===== src/rtl/tinyalu_pkg.sv =====
// Shared TinyALU types: operation codes, arbiter FSM states, request payload.
// No ports; imported by the arbiter and its grant sub-module.
package tinyalu_pkg;

  localparam int unsigned DATA_W = 8;
  localparam int unsigned OP_W   = 3;
  localparam int unsigned RES_W  = 16;
  localparam int unsigned CNT_W  = 8;

  typedef enum logic [OP_W-1:0] {
    no_op  = 3'd0,
    add_op = 3'd1,
    and_op = 3'd2,
    xor_op = 3'd3,
    mul_op = 3'd4
  } operation_t;

  typedef enum logic [1:0] {
    IDLE = 2'd0,
    BUSY = 2'd1,
    RESP = 2'd2
  } arb_state_t;

  // One captured operation as presented to the ALU.
  typedef struct packed {
    logic [DATA_W-1:0] a;
    logic [DATA_W-1:0] b;
    logic [OP_W-1:0]   op;
  } alu_req_t;

  // True for codes the ALU actually executes (no_op and 5..7 excluded).
  function automatic logic op_is_alu(input logic [OP_W-1:0] op);
    return (op >= OP_W'(add_op)) && (op <= OP_W'(mul_op));
  endfunction

endpackage


===== src/rtl/tinyalu_rr_grant.sv =====
// Two-requester round-robin grant.
//   valid_i          requester valids {req1, req0}
//   last_grant_i     index granted on the previous accept
//   update_i         accept strobe for this cycle
//   grant_c          one-hot grant (combinational)
//   last_grant_nxt_c value to load into the last-grant register
import tinyalu_pkg::*;

module tinyalu_rr_grant (
  input  logic [1:0] valid_i,
  input  logic       last_grant_i,
  input  logic       update_i,
  output logic [1:0] grant_c,
  output logic       last_grant_nxt_c
);

  // On a tie the requester that did not win last time goes first.
  always_comb begin
    grant_c = 2'b00;
    unique case (valid_i)
      2'b01:   grant_c = 2'b01;
      2'b10:   grant_c = 2'b10;
      2'b11:   grant_c = last_grant_i ? 2'b01 : 2'b10;
      default: grant_c = 2'b00;
    endcase
  end

  assign last_grant_nxt_c = update_i ? grant_c[1] : last_grant_i;

endmodule


===== src/rtl/tinyalu_arbiter.sv =====
// Shares one TinyALU between two requesters with round-robin arbitration.
//   clk, reset_n                   clock, async active-low reset
//   reqN_valid/ready/A/B/op        request channel N (ready is combinational)
//   rspN_valid/ready/result/err    response channel N (registered)
//   alu_A/B/op/start               ALU command (registered)
//   alu_done/alu_result            ALU completion pulse and result
import tinyalu_pkg::*;

module tinyalu_arbiter #(
  parameter int unsigned TIMEOUT_CYCLES = 15
) (
  input  logic              clk,
  input  logic              reset_n,
  input  logic              req0_valid,
  output logic              req0_ready,
  input  logic [DATA_W-1:0] req0_A,
  input  logic [DATA_W-1:0] req0_B,
  input  logic [OP_W-1:0]   req0_op,
  input  logic              req1_valid,
  output logic              req1_ready,
  input  logic [DATA_W-1:0] req1_A,
  input  logic [DATA_W-1:0] req1_B,
  input  logic [OP_W-1:0]   req1_op,
  output logic              rsp0_valid,
  input  logic              rsp0_ready,
  output logic [RES_W-1:0]  rsp0_result,
  output logic              rsp0_err,
  output logic              rsp1_valid,
  input  logic              rsp1_ready,
  output logic [RES_W-1:0]  rsp1_result,
  output logic              rsp1_err,
  output logic [DATA_W-1:0] alu_A,
  output logic [DATA_W-1:0] alu_B,
  output logic [OP_W-1:0]   alu_op,
  output logic              alu_start,
  input  logic              alu_done,
  input  logic [RES_W-1:0]  alu_result
);

  // Abort in the TIMEOUT_CYCLES-th BUSY cycle, so start is high at most
  // TIMEOUT_CYCLES cycles; a done in that same cycle still wins.
  localparam logic [CNT_W-1:0] CNT_LAST = CNT_W'(TIMEOUT_CYCLES - 1);

  arb_state_t                 state_q, state_d;
  alu_req_t                   req_q, req_d;
  logic                       owner_q, owner_d;
  logic                       last_grant_q, last_grant_d;
  logic [CNT_W-1:0]           cnt_q, cnt_d;
  logic                       start_q, start_d;
  logic [1:0]                 rsp_valid_q, rsp_valid_d;
  logic [1:0]                 rsp_err_q, rsp_err_d;
  logic [1:0][RES_W-1:0]      rsp_result_q, rsp_result_d;

  logic [1:0] grant_c;
  logic       accept_c;
  logic       acc_idx_c;
  alu_req_t   sel_req_c;
  logic [1:0] rsp_ready_c;

  tinyalu_rr_grant u_grant (
    .valid_i          ({req1_valid, req0_valid}),
    .last_grant_i     (last_grant_q),
    .update_i         (accept_c),
    .grant_c          (grant_c),
    .last_grant_nxt_c (last_grant_d)
  );

  assign accept_c    = (state_q == IDLE) && (grant_c != 2'b00);
  assign req0_ready  = accept_c & grant_c[0];
  assign req1_ready  = accept_c & grant_c[1];
  assign acc_idx_c   = grant_c[1];
  assign sel_req_c   = acc_idx_c ? {req1_A, req1_B, req1_op} : {req0_A, req0_B, req0_op};
  assign rsp_ready_c = {rsp1_ready, rsp0_ready};

  // Next-state and register updates.
  always_comb begin
    state_d      = state_q;
    req_d        = req_q;
    owner_d      = owner_q;
    cnt_d        = cnt_q;
    start_d      = start_q;
    rsp_valid_d  = rsp_valid_q;
    rsp_err_d    = rsp_err_q;
    rsp_result_d = rsp_result_q;

    unique case (state_q)
      IDLE: begin
        if (accept_c) begin
          req_d   = sel_req_c;
          owner_d = acc_idx_c;
          // no_op is swallowed here: captured, never issued, no response.
          if (sel_req_c.op != no_op) begin
            if (op_is_alu(sel_req_c.op)) begin
              state_d = BUSY;
              cnt_d   = '0;
              start_d = 1'b1;
            end else begin
              state_d                 = RESP;
              rsp_valid_d[acc_idx_c]  = 1'b1;
              rsp_result_d[acc_idx_c] = '0;
              rsp_err_d[acc_idx_c]    = 1'b1;
            end
          end
        end
      end

      BUSY: begin
        if (alu_done) begin
          state_d               = RESP;
          start_d               = 1'b0;
          rsp_valid_d[owner_q]  = 1'b1;
          rsp_result_d[owner_q] = alu_result;
          rsp_err_d[owner_q]    = 1'b0;
        end else if (cnt_q == CNT_LAST) begin
          state_d               = RESP;
          start_d               = 1'b0;
          rsp_valid_d[owner_q]  = 1'b1;
          rsp_result_d[owner_q] = '0;
          rsp_err_d[owner_q]    = 1'b1;
        end else begin
          cnt_d = cnt_q + CNT_W'(1);
        end
      end

      RESP: begin
        // Clear the owner's channel on handoff so idle channels read as 0.
        if (rsp_valid_q[owner_q] && rsp_ready_c[owner_q]) begin
          state_d               = IDLE;
          rsp_valid_d[owner_q]  = 1'b0;
          rsp_result_d[owner_q] = '0;
          rsp_err_d[owner_q]    = 1'b0;
        end
      end

      default: state_d = IDLE;
    endcase
  end

  // State registers; reset discards any pending op or held response.
  always_ff @(posedge clk or negedge reset_n) begin
    if (!reset_n) begin
      state_q      <= IDLE;
      req_q        <= '0;
      owner_q      <= 1'b0;
      last_grant_q <= 1'b1;
      cnt_q        <= '0;
      start_q      <= 1'b0;
      rsp_valid_q  <= '0;
      rsp_err_q    <= '0;
      rsp_result_q <= '0;
    end else begin
      state_q      <= state_d;
      req_q        <= req_d;
      owner_q      <= owner_d;
      last_grant_q <= last_grant_d;
      cnt_q        <= cnt_d;
      start_q      <= start_d;
      rsp_valid_q  <= rsp_valid_d;
      rsp_err_q    <= rsp_err_d;
      rsp_result_q <= rsp_result_d;
    end
  end

  assign alu_A       = req_q.a;
  assign alu_B       = req_q.b;
  assign alu_op      = req_q.op;
  assign alu_start   = start_q;
  assign rsp0_valid  = rsp_valid_q[0];
  assign rsp1_valid  = rsp_valid_q[1];
  assign rsp0_err    = rsp_err_q[0];
  assign rsp1_err    = rsp_err_q[1];
  assign rsp0_result = rsp_result_q[0];
  assign rsp1_result = rsp_result_q[1];

endmodule

===== config.mk =====
export PLATFORM = asap7
export DESIGN_NAME = tinyalu_arbiter
export DESIGN_NICKNAME = d
export VERILOG_FILES = /design/src/rtl/tinyalu_pkg.sv /design/src/rtl/tinyalu_rr_grant.sv /design/src/rtl/tinyalu_arbiter.sv
export SDC_FILE = /design/constraint.sdc
export NUM_CORES = 1
export LEC_CHECK = 0
export BUFFER_PORTS_ARGS = -buffer_cell BUFx2_ASAP7_75t_R
export CAP_MARGIN = 30
export CORE_ASPECT_RATIO = 1.75
export CORE_MARGIN = 2.5
export CORE_UTILIZATION = 45
export CORNER = BC
export DETAILED_ROUTE_END_ITERATION = 12
export GPL_ROUTABILITY_DRIVEN = 1
export PLACE_DENSITY_LB_ADDON = 0.15
export SETUP_SLACK_MARGIN = 40.0
export SLEW_MARGIN = 40
export SYNTH_ARGS = -nofsm -noshare
export SYNTH_HDL_FRONTEND = slang
export SYNTH_HIERARCHICAL = 1
export SYNTH_MINIMUM_KEEP_SIZE = 0
export SYNTH_SLANG_ARGS = --single-unit

===== constraint.sdc =====
# times in ps, capacitances in fF
create_clock -name clk -period 320 [get_ports clk]
set_input_delay 0 -clock clk [delete_from_list [all_inputs] [get_ports clk]]
set_output_delay 0 -clock clk [all_outputs]
set_load 1 [all_outputs]

* After elaboration in Yosys (flattened, before gate mapping)
Index checks and enable logic that the tools add are counted.
** Storage, ports and cells
- Output and inout bits :: 58
- Flip-flop bits (word level) :: 68
- Input port bits :: 61
- Logic and storage cells :: 117
** Cells by class
- Bitwise operators :: 13
- $add $sub $neg :: 1
- Muxes and demuxes :: 56
- Order comparisons :: 6
- Reductions and logical operators :: 15
- Equal/unequal tests :: 14
** Operators with widths (count)
- $mux W32 :: 6
- $pmux W32 S3 :: 1
- $and A32 B32 Y32 :: 2
- $not A32 Y32 :: 2
- $mux W8 :: 5
- $mux W2 :: 19
- $bwmux W32 :: 1
- $demux W16 S1 :: 2
- $mux W16 :: 2
- $pmux W2 S3 :: 4
- $mux W19 :: 1
- $pmux W8 S2 :: 1
- $reduce_and A6 Y1 :: 2
- $mux W1 :: 11
- $ne A2 B2 Y1 const B :: 5
- $add A8 B1 Y8 const B :: 1
- $eq A8 B4 Y1 const B :: 1
- $or A2 B2 Y2 :: 4
- $eq A2 B2 Y1 const B :: 3
- $reduce_bool A3 Y1 :: 2
- $logic_and A1 B1 Y1 :: 5
- $reduce_and A5 Y1 :: 1
- $and A2 B2 Y2 :: 2
- $eq A2 B1 Y1 const B :: 2
- other kinds (14) :: 20

* Logic depth before layout (Yosys ltp)
Gate-level depths: netlist of run 1.
- Depth after elaboration :: 12
- Gate-level depth with buffers :: 10
- Mapped depth without buffers :: 8

* Hierarchy
Netlist of run 1, hierarchy kept.
** By module, submodules not included
- tinyalu_arbiter :: times used 1, area each 51.526 um2, sequential area each 25.777 um2, cells an instance 369
- tinyalu_rr_grant :: times used 1, area each 0.598 um2, sequential area each 0.000 um2, cells an instance 7

* Least setup slack after synthesis of run 1
OpenSTA, ideal clock, no wires.
- Path kind :: register to register
- Start :: register last_grant_q
- End :: register rsp_result_q, in the netlist rsp0_result[10]
- Setup time :: 5.7 ps
- Required time :: 314.3 ps
- Path slack :: 86.8 ps
- Arrival time :: 227.5 ps
- Path buffers :: 2
- Cell stages (with the launch flop) :: 11
- Clock period less this slack :: 233.2 ps
- Cell sequence :: DFFASRHQNx1 > INVx1 > NAND2x1 > AND2x2 > BUFx2 > OA31x2 > AOI21x1 > OA31x2 > OR4x2 > BUFx6f > AO32x1
** On the way
- Longest elaborated chain between the ends :: 12
- Elaborated cells between the ends (all ways) :: 24
- Those cells by class :: 4 x order compare; 3 x eq/ne; 9 x mux; 2 x bitwise; 6 x reduce/logical
** Ends and longest elaborated chain
- start: declaration :: line tinyalu_arbiter.sv:47 : logic last_grant_q, last_grant_d;
- start signal: assignment :: line tinyalu_arbiter.sv:155 : last_grant_q <= last_grant_d;
- $mux W2 * :: line tinyalu_rr_grant.sv:23 : 2'b11: grant_c = last_grant_i ? 2'b01 : 2'b10;
- $pmux W2 S3 * :: line tinyalu_rr_grant.sv:20 : unique case (valid_i)
- net grant_c[1] :: line tinyalu_arbiter.sv:54 : logic [1:0] grant_c;
- $lt A1 B2 Y1 (not written as such) or $ge A1 B1 Y1 (tied branches) :: line tinyalu_arbiter.sv:100 : rsp_result_d[acc_idx_c] = '0;
- $logic_and A1 B1 Y1 (not written as such) :: line tinyalu_arbiter.sv:100
- $mux W16 (not written as such) :: line tinyalu_arbiter.sv:100
- $demux W16 S1 :: line tinyalu_arbiter.sv:100
- $not A32 Y32 (no line)
- $and A32 B32 Y32 (no line)
- $mux W32 :: line tinyalu_arbiter.sv:93 : if (op_is_alu(sel_req_c.op)) begin
- $mux W32 :: line tinyalu_arbiter.sv:92 : if (sel_req_c.op != no_op) begin
- $mux W32 :: line tinyalu_arbiter.sv:88 : if (accept_c) begin
- $pmux W32 S3 :: line tinyalu_arbiter.sv:86 : unique case (state_q)
- end signal: assignment :: line tinyalu_arbiter.sv:160 : rsp_result_q <= rsp_result_d;
- end: declaration :: line tinyalu_arbiter.sv:52 : logic [1:0][RES_W-1:0] rsp_result_q, rsp_result_d;
Mark *: on every way through the listed nets, which the timed path passes. The rest lies on a longest branch. The select of a mux whose other input is x is not followed.
A chain may end at the register's enable or synchronous reset.

* Worst setup path in the final report of run 1
- Start :: register last_grant_q
- End :: register rsp_result_q, in the netlist rsp1_result[14]
Same word-level chain as after synthesis.

==> flow_summary.json, run 1 <==
{
  "setup_ws_ps": 49.3,
  "fin_nets": 765,
  "num_rows": 51,
  "drt-total-wl_um": 1520,
  "cp-start-kind": "register",
  "p_switching_w": 0.000693,
  "pre_cts_ws_ps": 69.4,
  "synthCells": 376,
  "ios": 119,
  "seq_area_frac_synth": 0.495,
  "syn2layout_area_growth_pct": 49.8,
  "ant_nets": 0,
  "place_hpwl_um": 1060,
  "synthesis.area_sq_um": 52.1,
  "m3_length_um": 754,
  "cts_tree": "done",
  "yosys_register_bits": 68,
  "crit_path_end_kind": "register",
  "port_buffers": 118,
  "setup_viol": 0,
  "drt-wirelength-per-cell_um": 1.87,
  "seqPwrFrac": 0.331,
  "grt_max_degree": 47,
  "finClkSkew_ps": 3.79,
  "outcome": "finished, final reports clean",
  "tightest_slew_ps": 114,
  "p_int_w": 0.00108,
  "grt_pass1_wl_um": 2330,
  "diodes": 0,
  "die_w_um": 13.1,
  "worstPathMaxFanout": 19,
  "clkPwrFrac": 0.142,
  "clock-sinks": 68,
  "track_usage": 0.0710,
  "max_freq_mhz": 3690,
  "crit_chain": "INVx1 > NAND2x1 > AND2x2 > BUFx3 > AND3x1 > OA31x2 > OR4x2 > AO32x1 > BUFx2",
  "vias_per_cell": 5.86,
  "core_sq_um": 111,
  "gp_congestion": 0.539,
  "worst_path_dominant_cell_family": "simple AND/OR/NAND/NOR gates",
  "dr_total_vias": 4754,
  "max_stage_delay_ps": 41,
  "htreeDepth": 3,
  "ir_drop_mv": 4.69,
  "swShare": 0.391,
  "rsz0062_at_grt": "no",
  "min_path_type": "input port to register",
  "postSynthAreaPerCell_sq_um": 0.139,
  "arrival_ps": 305,
  "cts_made_buffers": 9,
  "p_per_area_nw_per_um2": 22700,
  "required_ps": 355,
  "drive_gt1_frac": 0.472,
  "hold_violations": 0,
  "start_util": 0.470,
  "min_period_ps": 271,
  "finalCritPeriodShare": 0.846,
  "drtIter0Drc": 142,
  "cts_setup_buffers": 0,
  "cts-root-buf": "BUFx4",
  "first_pass_iters": 4,
  "overflow": 0,
  "synth_cell_types": 27,
  "relSlewSlack": 0.643,
  "r2r_setup_slack_ps": 49,
  "cap_violations": 0,
  "grt_pass1_vias": 4620,
  "drc_errors": 0,
  "clkSlewWorstSetupHoldPaths_ps": 19,
  "fin_tns_setup_ps": 0,
  "wl_m4_um": 206,
  "wl_m2_um": 478,
  "ys_warn_count": 33,
  "clk_latency_ps": 48,
  "path_class": "register to register",
  "cts.path.max_buffers": 2,
  "crit_buf_inv": 3,
  "fillers": 606,
  "p_comb_frac": 0.527,
  "dieArea_sq_um": 253,
  "cp_slowest_cell": "DFFASRHQNx1",
  "drv_slew": 0,
  "die_h_um": 19.2,
  "p_leak_nw": 37.3
}
==> metal layers <==
metal  part of all wire  global-route usage
M2                 0.32               0.127
M3                 0.50               0.151
M4                 0.14              0.0434
M5                0.051              0.0247
M6                    0                   0
M7                    0                   0
==> timing repair <==
item / CTS / global route
hold buffers: 135 / 14
endpoints found under the hold margin: 99 / 48
resized for setup: 0 / 0
==> path summary, 6_finish.rpt <==
check | from | to | cells after the start
setup reg to reg | last_grant_q$_DFF_PN1_ | rsp1_result[14]$_DFFE_PN0P_ | 9
hold / removal | alu_done | rsp0_result[8]$_DFFE_PN0P_ | 2
max in group asynchronous | reset_n | rsp0_result[1]$_DFFE_PN0P_ | 5
min in group asynchronous | reset_n | rsp0_result[9]$_DFFE_PN0P_ | 4
setup / recovery | last_grant_q$_DFF_PN1_ | rsp1_result[14]$_DFFE_PN0P_ | 9
hold reg to reg | alu_start$_DFFE_PN0P_ | alu_start$_DFFE_PN0P_ | 1
==> stage by stage <==
stage	util	cell area (sq um)	hold WS [ps]	std cells	power, W
2_1_floorplan	-	55.1	-25.8	443	0.00118
4_1_cts	0.696	77.1	-19.3	797	0.00176
3_3_place_gp	0.590	65.4	18.2	646	0.00138
3_5_place_dp	0.590	65.4	18.4	646	0.00139
6_report	0.705	78.1	0.494	811	0.00178
5_1_grt	0.705	78.1	0.839	811	0.00184
==> layout by cell type (no fill, tap or decap) <==
| cell type | count |
|---|---|
| BUFx3 | 4 |
| NOR2x1 | 28 |
| OAI22x1 | 1 |
| INVx3 | 1 |
| BUFx2 | 267 |
| AO22x2 | 1 |
| OA211x2 | 3 |
| OR2x2 | 3 |
| AOI21x1 | 5 |
| OA21x2 | 5 |
| NOR3x1 | 1 |
| AO21x1 | 45 |
| OR4x2 | 2 |
| OR3x1 | 13 |
| AND3x1 | 8 |
| OR4x1 | 6 |
| BUFx6f | 1 |
| AOI22x1 | 3 |
| OAI21x1 | 12 |
| XNOR2x2 | 1 |
| AND2x2 | 28 |
| NAND2x1 | 6 |
| BUFx12 | 2 |
| OA31x2 | 3 |
| BUFx4 | 9 |
| TIEHIx1 | 68 |
| INVx5 | 4 |
| AO32x1 | 34 |
| INVx1 | 74 |
| AND4x1 | 2 |
| DFFASRHQNx1 | 68 |
| AND5x2 | 1 |
==> worst reg2reg max path, delay by kind of cell, from the launching register on <==
| kind | cells | stage delay [ps] |
|---|---|---|
| buffers and inverters | 3 | 57 |
| flip-flops | 1 | 41 |
| AO/OA/AOI/OAI | 2 | 60 |
| AND/OR/NAND/NOR | 4 | 100 |
==> state kept, by name, indices dropped and copies added, names as in the netlist <==
name	count
rsp_err_q	2
state_q	2
rsp0_result	16
last_grant_q	1
rsp_valid_q	2
alu_start	1
alu_A	8
owner_q	1
alu_op	3
rsp1_result	16
alu_B	8
cnt_q	8
==> synth_stat cells <==
cell type,count,share of area
OAI21x1,12,0.027
AOI21x1,5,0.011
OR4x1,6,0.012
AOI22x1,3,0.0084
OA21x2,5,0.0098
AO21x1,45,0.076
XNOR2x2,1,0.0031
DFFASRHQNx1,68,0.49
OR4x2,2,0.0045
AO32x1,34,0.076
OA31x2,3,0.013
NOR3x1,1,0.0031
OR3x1,13,0.022
AND2x2,28,0.047
AND5x2,1,0.0056
OA211x2,3,0.0067
INVx1,74,0.062
NAND2x1,6,0.010
AO22x2,1,0.0028
NOR2x1,28,0.047
AND3x1,8,0.013
BUFx6f,2,0.0056
OR2x2,3,0.0050
BUFx2,20,0.028
OAI22x1,1,0.0028
AND4x1,2,0.0039
TIEHIx1,1,0.00084
==> area by class of cell <==
class	count	area, sq um	area share
multi-input combinational	211	21.3	0.273
tie	68	2.97	0.0381
inverter	74	3.24	0.0414
timing repair buffer	272	20.0	0.256
sequential	68	25.8	0.330
clock buffer	11	1.39	0.0177
tap	102	2.97	0.0381
clock inverter	5	0.481	0.00616
==> cells by family after synthesis <==
group,after synthesis,synth area share
other,1,0.000839
xor gates and xnor gates,1,0.00308
buffers and inverters,96,0.0957
DFF,68,0.495
and+or+nand+nor,98,0.173
AOI/OAI and AO/OA,112,0.233
==> power groups by stage <==
stage	registers [W]	clock network (W)	logic, W
3_3_place_gp	0.000594	0	0.000787
6_report	0.000587	0.000253	0.000935
3_5_place_dp	0.000595	0	0.000795
4_1_cts	0.000587	0.000253	0.000924
2_1_floorplan	0.000570	0	0.000611
5_1_grt	0.000596	0.000261	0.000986
(Power assumes the default switching activity.)
==> run 2: changes to the inputs <==
--- a/config.mk
+++ b/config.mk
@@ -5,6 +5,7 @@
 export SDC_FILE = /design/constraint.sdc
 export NUM_CORES = 1
 export LEC_CHECK = 0
+export ABC_AREA = 1
 export BUFFER_PORTS_ARGS = -buffer_cell BUFx2_ASAP7_75t_R
 export CAP_MARGIN = 30
 export CORE_ASPECT_RATIO = 1.75
==> constraint.sdc (replaced) <==
# times in ps, capacitances in fF
create_clock -name clk -period 250 [get_ports clk]
set_input_delay 0 -clock clk [delete_from_list [all_inputs] [get_ports clk]]
set_output_delay 0 -clock clk [all_outputs]
set_load 1 [all_outputs]
==> flow_summary.json, run 2 <==
{
  "p_int_w": 0.000492,
  "p_per_area_nw_per_um2": 6820,
  "finalCritPeriodShare": 0.992,
  "ant_nets": 0,
  "yosysMostFrequentCell": "INVx1",
  "gp_congestion": 0.530,
  "drtIter0Drc": 137,
  "synth.top_cell.area_share": 0.342,
  "ir_drop_mv": 4.38,
  "htreeDepth": 3,
  "place_hpwl_um": 1470,
  "swShare": 0.321,
  "crit_chain": "INVx2 > INVx3 > OAI21x1 > INVx2 > BUFx6f > BUFx6f > NOR2x2 > AND2x4 > AOI21x1 > OAI21x1 > NOR2x2 > BUFx12f > NAND3x1 > NAND2x2",
  "synth_area_leaders": "DFFASRHQNx1 34%, OAI21x1 12%, NAND3x1 8.3%",
  "fin_nets": 946,
  "die_h_um": 22.1,
  "gr-usage-m3": 0.163,
  "drt-wirelength-per-cell_um": 2.05,
  "overflow": 0,
  "dr_total_vias": 6162,
  "dieArea_sq_um": 327,
  "relSlewSlack": 0.635,
  "start_util": 0.463,
  "dp.cells": 865,
  "cts_made_buffers": 9,
  "ys_warn_count": 33,
  "synthCells": 564,
  "synthesis.area_sq_um": 75.3,
  "outcome": "finished, final reports clean",
  "grt.busiest_layer": "M3",
  "cts_tree": "done",
  "vias_per_cell": 6.08,
  "cp_slowest_cell": "DFFASRHQNx1",
  "finClkSkew_ps": 2.99,
  "grt_pass1_vias": 5880,
  "clock-sinks": 68,
  "p_comb_frac": 0.188,
  "cap_violations": 0,
  "ios": 119,
  "seq_area_sq_um": 25.8,
  "worstPathMaxFanout": 7,
  "use_m4": 0.0385,
  "rsz0062_at_grt": "yes",
  "grt_max_degree": 36,
  "final_common_cell": "BUFx2",
  "p_leak_nw": 69.0,
  "clkSlewWorstSetupHoldPaths_ps": 18,
  "postSynthAreaPerCell_sq_um": 0.134,
  "arrival_ps": 282,
  "num_rows": 62,
  "tightest_slew_ps": 117,
  "yosys_register_bits": 68,
  "max_freq_mhz": 4030,
  "design_area_sq_um": 106,
  "fin_cells": 1014,
  "crit_path_end_kind": "register",
  "die_w_um": 14.8,
  "min_period_ps": 248,
  "cp-start-kind": "register",
  "grt_pass1_wl_um": 3090,
  "grt_util_m2": 0.135,
  "postPlaceCellArea_sq_um": 89.3,
  "max_stage_delay_ps": 44,
  "track_usage": 0.0743,
  "hold_violations": 0,
  "clk_latency_ps": 48,
  "setup_viol": 0,
  "required_ps": 284,
  "min_path_type": "input port to register",
  "cts.path.max_buffers": 2,
  "p_switching_w": 0.000232,
  "ys.flop_type": "DFFASRHQNx1",
  "yosys-top-cells-count": "89 x INVx1, 75 x OAI21x1, 68 x DFFASRHQNx1",
  "p_total_w": 0.000724,
  "cts-root-buf": "BUFx4",
  "final_cell_mix": "215 x BUFx2, 85 x INVx1, 75 x OAI21x1",
  "syn2layout_area_growth_pct": 41.0,
  "clkPwrFrac": 0.494,
  "seqPwrFrac": 0.318,
  "first_pass_iters": 6,
  "port_buffers": 118,
  "seq_area_frac_synth": 0.342,
  "synth_cell_types": 29,
  "multi_input_area_sq_um": 42.9,
  "drv_slew": 0,
  "drive_gt1_frac": 0.466,
  "r2r_setup_slack_ps": 2,
  "path_class": "register to register",
  "fillers": 877,
  "synth-async-reset-ratio": 1.00,
  "core_sq_um": 163,
  "diodes": 0,
  "drc_errors": 0,
  "drt-total-wl_um": 2080,
  "fin_tns_setup_ps": 0,
  "yosysTopAreaCell": "DFFASRHQNx1"
}
run 2: cell families after synthesis:
family,synth area share
buffers and inverters,0.122
flip-flops,0.342
AND/OR/NAND/NOR,0.319
other,0.000581
AO/OA/AOI/OAI,0.210
XOR/XNOR,0.00639
run 2: routing by layer:
| layer | routed length, um | vias to the layer above |
|---|---|---|
| M7 | 0 | - |
| M6 | 0 | 0 |
| M5 | 84 | 0 |
| M4 | 255 | 66 |
| M3 | 1110 | 365 |
| M2 | 631 | 3356 |
| M1 | - | 2375 |
run 2: critical path, delay by kind of cell (launching register included):
family	cells	cell delay [ps]
AND/OR/NAND/NOR	5	71
buffers and inverters	6	78
flip-flops	1	44
AO/OA/AOI/OAI	3	31
run 2: power groups by stage:
stage                     clock [W]  sequential, W  combinational (W)
final                      0.000358       0.000230           0.000136
after global routing       0.000373       0.000230           0.000142
after CTS                  0.000361       0.000230           0.000131
after detailed placement          0       0.000237          0.0000921
after global placement            0       0.000237          0.0000915
after floorplan                   0       0.000237          0.0000557
run 2: what timing repair did:
item	4_1_cts	5_1_grt
resized for setup	23	63
gates cloned	6	6
hold endpoints to repair	88	0
hold buffers	98	0
pin swaps	32	12
endpoints found under the setup margin	67	67
setup buffers	9	14
run 2: metrics by stage:
step	util	hold WS, ps	worst slack (ps)
2_1_floorplan	-	-25.8	6.06
5_1_grt	0.653	5.38	-6.97
3_3_place_gp	0.549	17.6	3.64
3_5_place_dp	0.549	18.1	0.0375
6_report	0.653	5.17	1.96
4_1_cts	0.620	2.68	3.49
run 2: path summary, 6_finish.rpt:
check | start | endpoint | depth (start not counted)
worst min-delay path | req0_valid | alu_start$_DFFE_PN0P_ | 7
max in group asynchronous | reset_n | rsp1_result[4]$_DFFE_PN0P_ | 6
worst min register to register | alu_start$_DFFE_PN0P_ | alu_start$_DFFE_PN0P_ | 1
min in group asynchronous | reset_n | last_grant_q$_DFF_PN1_ | 6
worst max-delay path | last_grant_q$_DFF_PN1_ | rsp1_result[4]$_DFFE_PN0P_ | 14
worst max register to register | last_grant_q$_DFF_PN1_ | rsp1_result[4]$_DFFE_PN0P_ | 14
run 2: cell type report:
cell class | instances | share of cell area
multi-input cells | 362 | 0.404
flip-flops and latches | 68 | 0.243
repair buffers | 276 | 0.226
inverters | 99 | 0.0450
well taps | 124 | 0.0340
tie cells | 68 | 0.0280
clock buffers | 13 | 0.0169
clock inverters | 3 | 0.00275
repair inverters | 1 | 0.00110
